**src/rtl/pb_cmd_arbiter.sv**
```systemverilog
// pb_cmd_arbiter: collects one-cycle press pulses from N_PB debouncers,
// latches them, arbitrates round-robin and queues the winning button IDs
// in a small first-word-fall-through FIFO for the test-sequence controller.
// Presses that arrive while their button is still waiting are counted as
// drops in a saturating counter.
module pb_cmd_arbiter #(
  parameter int N_PB  = 4,
  parameter int ID_W  = 2,
  parameter int DEPTH = 4
) (
  input  logic            i_clk,
  input  logic            i_reset,
  input  logic [N_PB-1:0] i_pb_down,
  input  logic            i_cmd_ready,
  output logic            o_cmd_valid,
  output logic [ID_W-1:0] o_cmd_id,
  output logic [7:0]      o_drop_count,
  output logic [7:0]      o_debug
);

  localparam int PTR_W = $clog2(DEPTH);
  localparam int CNT_W = PTR_W + 1;

  // Reset release synchroniser. Assertion clears the block immediately;
  // release reaches the state flops two edges later, aligned to i_clk.
  logic [1:0] rst_sync_q;
  logic       rst_n;

  // Shift a one into the synchroniser after i_reset is released.
  always_ff @(posedge i_clk or negedge i_reset) begin
    // NOTE: clocked state uses non-blocking assignments so every flop
    // samples the pre-edge values, independent of process order.
    if (!i_reset) rst_sync_q <= '0;
    else          rst_sync_q <= {rst_sync_q[0], 1'b1};
  end

  assign rst_n = rst_sync_q[1];

  // State
  logic [N_PB-1:0]  pending_q,    pending_d;
  logic [ID_W-1:0]  last_grant_q, last_grant_d;
  logic [PTR_W-1:0] wr_ptr_q,     wr_ptr_d;
  logic [PTR_W-1:0] rd_ptr_q,     rd_ptr_d;
  logic [CNT_W-1:0] count_q,      count_d;
  logic [7:0]       drop_count_q, drop_count_d;
  logic             drop_flag_q,  drop_flag_d;
  logic [ID_W-1:0]  mem_q [DEPTH];

  // Combinational helpers
  logic             fifo_has_room;
  logic             grant_valid;
  logic [ID_W-1:0]  grant_idx;
  logic [ID_W-1:0]  cand;
  logic             drop_any;
  logic             push;
  logic             pop;
  logic [3:0]       debug_pend;
  logic [2:0]       debug_cnt;

  // The full check uses the registered count only, so a pop in the same
  // cycle never makes room for a push.
  assign fifo_has_room = (count_q < CNT_W'(DEPTH));

  // Round-robin search over registered pending, starting just above the
  // last granted index and wrapping.
  always_comb begin
    // NOTE: every variable gets a default before any conditional update,
    // otherwise paths that skip the assignment would infer latches.
    grant_valid = 1'b0;
    grant_idx   = '0;
    cand        = '0;
    if (fifo_has_room) begin
      for (int off = 1; off <= N_PB; off++) begin
        cand = ID_W'((int'(last_grant_q) + off) % N_PB);
        if (!grant_valid && pending_q[cand]) begin
          grant_valid = 1'b1;
          grant_idx   = cand;
        end
      end
    end
  end

  // Pending latch update and drop detection. A press on a bit that is
  // being granted this cycle is kept; a press on a bit still waiting is lost.
  always_comb begin
    pending_d = pending_q;
    drop_any  = 1'b0;
    for (int k = 0; k < N_PB; k++) begin
      if (i_pb_down[k]) begin
        pending_d[k] = 1'b1;
        if (pending_q[k] && !(grant_valid && grant_idx == ID_W'(k))) drop_any = 1'b1;
      end else if (grant_valid && grant_idx == ID_W'(k)) begin
        pending_d[k] = 1'b0;
      end
    end
  end

  assign push        = grant_valid;
  assign o_cmd_valid = (count_q != '0);
  assign pop         = o_cmd_valid && i_cmd_ready;

  // FIFO pointers, count, arbiter history and drop statistics.
  always_comb begin
    wr_ptr_d     = push ? wr_ptr_q + PTR_W'(1) : wr_ptr_q;
    rd_ptr_d     = pop  ? rd_ptr_q + PTR_W'(1) : rd_ptr_q;
    last_grant_d = push ? grant_idx : last_grant_q;
    count_d      = count_q;
    case ({push, pop})
      2'b10:   count_d = count_q + CNT_W'(1);
      2'b01:   count_d = count_q - CNT_W'(1);
      default: count_d = count_q;
    endcase
    drop_count_d = (drop_any && drop_count_q != 8'hFF) ? drop_count_q + 8'd1 : drop_count_q;
    drop_flag_d  = drop_flag_q | drop_any;
  end

  // Control state register; cleared as a whole by reset.
  always_ff @(posedge i_clk or negedge rst_n) begin
    if (!rst_n) begin
      pending_q    <= '0;
      last_grant_q <= ID_W'(N_PB - 1);
      wr_ptr_q     <= '0;
      rd_ptr_q     <= '0;
      count_q      <= '0;
      drop_count_q <= '0;
      drop_flag_q  <= 1'b0;
    end else begin
      pending_q    <= pending_d;
      last_grant_q <= last_grant_d;
      wr_ptr_q     <= wr_ptr_d;
      rd_ptr_q     <= rd_ptr_d;
      count_q      <= count_d;
      drop_count_q <= drop_count_d;
      drop_flag_q  <= drop_flag_d;
    end
  end

  // FIFO storage write.
  always_ff @(posedge i_clk) begin
    // NOTE: storage has no reset; entries are only visible through the
    // count, and the head output is forced to zero while empty.
    if (push) mem_q[wr_ptr_q] <= grant_idx;
  end

  assign o_cmd_id     = o_cmd_valid ? mem_q[rd_ptr_q] : '0;
  assign o_drop_count = drop_count_q;

  // Debug fields, zero-padded when fewer than four buttons or a narrow count.
  always_comb begin
    debug_pend = '0;
    debug_cnt  = '0;
    for (int k = 0; k < 4; k++) begin
      if (k < N_PB) debug_pend[k] = pending_q[k];
    end
    for (int k = 0; k < 3; k++) begin
      if (k < CNT_W) debug_cnt[k] = count_q[k];
    end
  end

  assign o_debug = {debug_pend, debug_cnt, drop_flag_q};

endmodule

```
**config.mk**
```make
export PLATFORM = asap7
export DESIGN_NAME = pb_cmd_arbiter
export DESIGN_NICKNAME = d
export VERILOG_FILES = /design/src/rtl/pb_cmd_arbiter.sv
export SDC_FILE = /design/constraint.sdc
export NUM_CORES = 1
export LEC_CHECK = 0
export ABC_AREA = 1
export BUFFER_PORTS_ARGS = -buffer_cell BUFx2_ASAP7_75t_R
export CAP_MARGIN = 20
export CORE_MARGIN = 1.2
export CORE_UTILIZATION = 60
export CORNER = BC
export DETAILED_ROUTE_END_ITERATION = 10
export PLACE_DENSITY = 0.87
export SLEW_MARGIN = 20
export SYNTH_ARGS = -nofsm -noshare
export SYNTH_HDL_FRONTEND = slang
export SYNTH_SLANG_ARGS = --single-unit
export TNS_END_PERCENT = 1
```
**constraint.sdc**
```tcl
# times in ps, capacitances in fF
create_clock -name i_clk -period 630 [get_ports i_clk]
set_input_delay 31.5 -clock i_clk [delete_from_list [all_inputs] [get_ports i_clk]]
set_output_delay 31.5 -clock i_clk [all_outputs]
set_load 0.5 [all_outputs]
```
==> impl_results.md <==
- Status: finished, final reports clean
- Critical path arrival: just under 400 ps
- CTS buffer count: 5
- Iter 0 DRT Violations: 46
- Nets: around 300
- Slew margin rel.: approximately 55%
- Hold Vio Cnt, Final: 0
- Crit-path cells: INVx3, NAND2x1, AOI21x1, NOR2x2, NOR2x1, OAI21x1, NOR2x2, AOI21x1, NOR2x2, NAND3x1, AND2x2, NOR2x2
- Hold/Removal Path Class: in2reg
- Simple-gate share of the synthesized area: 31.7%
- Setup Crit Path Kind: reg2reg
- Placed insts: about 340
- FMAX: 2760 MHz
- Non-filler cells, final: 345
- Most common cell on crit path: NOR2x2
- Most frequent cell after synthesis: INVx1
- Final setup viols: 0
- Hold-fix buffers at CTS: 2
- PwrDens: roughly 18000 mW/mm^2
- Primary FF master, synth: DFFASRHQNx1
- Total GRT Usage: under 10%
- Cells resized by post-CTS repair: 0
- CP max-delay cell: DFFASRHQNx1
- Synth unique cells: 31
- Site Rows: 26
- Mapped Area: 31.4 um^2
- Final ANT Viol Nets: 0
- Top post-synthesis cells by area: DFFASRHQNx1 29%, NOR2x1 8.1%, DFFHQNx1 7.4%, AO21x1 6.4%, NAND2x1 5.6%
- M4 wire len: 34 um
- Synth Register Bits: 32
- Drt total wl: ~510 um
- CTS sink count: 32
- Slew @ Worst Pin: about 140 ps
- Worst path bufs/invs: 1
- DRT M2 WL: around 200 um
- Min Tclk post-route: ~360 ps
- Setup bufs post-CTS: 0
- Yosys warnings: 1
- Final Cycle Share: roughly 58%
- Clock power frac: under 10%
- RSZ-0062 raised after global routing: no
- Sequential group share of total power: a little over a quarter
- Max Cap Viol: 0
- Post-synthesis xor/xnor area fraction: 4.70%
- Residual DRC: 0
- Critical Path Source Type: flip-flop
- Syn-to-layout area delta: 14.4%
- Vias post-DR: approximately 2100
- Comb power frac: 64.6%
- Post-Synthesis Cells: 240
- # diodes: 0
- Yosys top cell by area: DFFASRHQNx1
- Largest net degree at the start of global routing: 23
- Routed wl M3: between 200 and 300 um
- Worst skew pair latency: a little under 40 ps
- Setup TNS Final: 0 ps
- Initial DRT Pass Iterations: 2
- Cell Area, Placed: between 30 and 40 um^2
- Num ports: 26
- Initial Utilization: ~62%
- Crit end category: flip-flop
- Total core area: about 50 um^2
- P_sw: slightly above 300 uW
- Largest family of logic cells by synthesized area: simple AND/OR/NAND/NOR gates
- Place WS: 277 ps
- Fin worst setup slack: 267 ps
- Die area: 92.7 um^2
- Maximum vdd drop: 0.00340 V
- Async S/R FF share, synth: 75.0%
- Grt total ovfl: 0
- IO Port Bufs: 25
- Max Slew Vio Count: 0
- Post-synthesis compound-gate area fraction: 18.7%
- Die Wd: just under 10 um
- CP max stage delay: about 92 ps
- Int Power: between 300 and 400 uW
- CP required: between 600 and 700 ps
- H-tree depth: 2
- Leakage power: 0.0193 uW
- Routed wire per std cell: 1.48 um
- Finished layout cell area: 35.9 um^2
- Die Ht: between 9 and 10 um
- Share of cells above drive strength 1: roughly 28%
- GPL Wtd Cong: approximately 0.56
- Clock root cell: BUFx2
- Sw Share: between 40 and 50%
- Worst-path clk slew: between 20 and 30 ps
- Maximum buffer depth of the clock tree: 2
- DP HPWL: 409 um
- Top cells by count, synth: 35 x INVx1, 29 x NOR2x1, 24 x DFFASRHQNx1
- Vias in the first global route: roughly 1900
- Syn avg cell area: around 0.13 um^2
- CTS tree: built
- Skew final: approximately 3.8 ps
- Sequential area share after synthesis: roughly 36%
- Area share of the largest cell type after synthesis: between 20% and 30%
- First-pass GRT wire length: about 900 um
- Worst Path Max Fanout: 13
- Delay-heaviest family, CP: simple AND/OR/NAND/NOR gates
- Post-synthesis adder-cell area fraction: 0%
- Via/cell ratio: 6.04
==> placed cells by master (no fill, tap or decap) <==
| cell type | instances |
|---|---|
| XOR2x2 | 6 |
| NOR2x2 | 10 |
| NAND3x1 | 5 |
| OR2x2 | 3 |
| BUFx2 | 32 |
| INVx1 | 35 |
| INVx3 | 2 |
| OA21x2 | 4 |
| NOR3x1 | 3 |
| INVx4 | 1 |
| BUFx12 | 1 |
| TIEHIx1 | 25 |
| XNOR2x1 | 1 |
| AO21x1 | 23 |
| AND2x4 | 2 |
| NAND2x2 | 4 |
| OAI21x1 | 13 |
| DFFASRHQNx1 | 24 |
| AO32x1 | 1 |
| NOR2x1 | 29 |
| AND3x1 | 8 |
| DFFHQNx1 | 8 |
| NAND2x1 | 20 |
| XNOR2x2 | 1 |
| OR4x1 | 1 |
| AOI21x1 | 13 |
| XOR2x1 | 1 |
| INVx2 | 4 |
| AOI22x1 | 2 |
| AND2x2 | 11 |
==> layout make-up <==
type,instances,area [um^2]
multi-input combinational,161,17.3
fill,280,14.6
tie,25,1.09
timing repair buffer,27,1.97
tap,52,1.52
clock buffer,6,0.598
clock inverter,2,0.160
sequential,32,11.4
inverter,40,1.84
==> flip-flops by register name, summed over array words and instances, names as in the netlist <==
name	cells
last_grant_q	2
mem_q	8
rst_sync_q	2
count_q	3
wr_ptr_q	2
drop_flag_q	1
o_drop_count	8
debug_pend	4
rd_ptr_q	2
==> per-layer routing <==
| metal | track usage (%) | up-vias | share of wire, % |
|---|---|---|---|
| M7 | 0 | - | 0 |
| M6 | 0 | 0 | 0 |
| M5 | 2.34 | 0 | 3.1 |
| M4 | 2.07 | 23 | 6.7 |
| M3 | 15.3 | 95 | 51 |
| M2 | 17.0 | 1139 | 39 |
| M1 | - | 826 | - |
==> stage by stage <==
step | utilization [%] | hold WS, ps | power [uW]
floorplan | - | 14.6 | 549
global placement | 69.3 | 24.9 | 582
detailed placement | 69.3 | 24.9 | 587
CTS | 71.1 | 1.37 | 639
global route | 71.1 | 0.116 | 664
finish | 71.1 | 1.50 | 636
==> power by group through the flow <==
| stage | Combinational, uW | Sequential, uW | Clock (uW) |
|---|---|---|---|
| after CTS | 413 | 173 | 52.3 |
| after detailed placement | 411 | 176 | 0 |
| final | 411 | 173 | 52.0 |
| after global routing | 433 | 176 | 54.6 |
| after floorplan | 387 | 162 | 0 |
| after global placement | 406 | 175 | 0 |
==> cell families (layout without fill, tap and decap cells) <==
family,count (synthesis),count (layout)
simple gates,96,96
compound gates,56,56
buf+inv,46,75
flops,32,32
xor+xnor,9,9
other cells,1,25
==> worst paths after layout <==
path                                        startpoint  slack, ps                           to  depth (start not counted)
hold reg to reg                rst_sync_q[0]$_DFF_PN0_         32      rst_sync_q[1]$_DFF_PN0_                          1
setup / recovery           last_grant_q[0]$_DFFE_PN1P_        267  o_drop_count[1]$_DFFE_PN0P_                         12
hold / removal                            i_pb_down[0]          1    debug_pend[0]$_DFFE_PN0P_                          2
max in group asynchronous      rst_sync_q[1]$_DFF_PN0_        514  last_grant_q[0]$_DFFE_PN1P_                          1
min in group asynchronous                      i_reset          4      rst_sync_q[0]$_DFF_PN0_                          3
setup reg to reg           last_grant_q[0]$_DFFE_PN1P_        267  o_drop_count[1]$_DFFE_PN0P_                         12
Note: power is estimated with default switching activity, not from simulation.
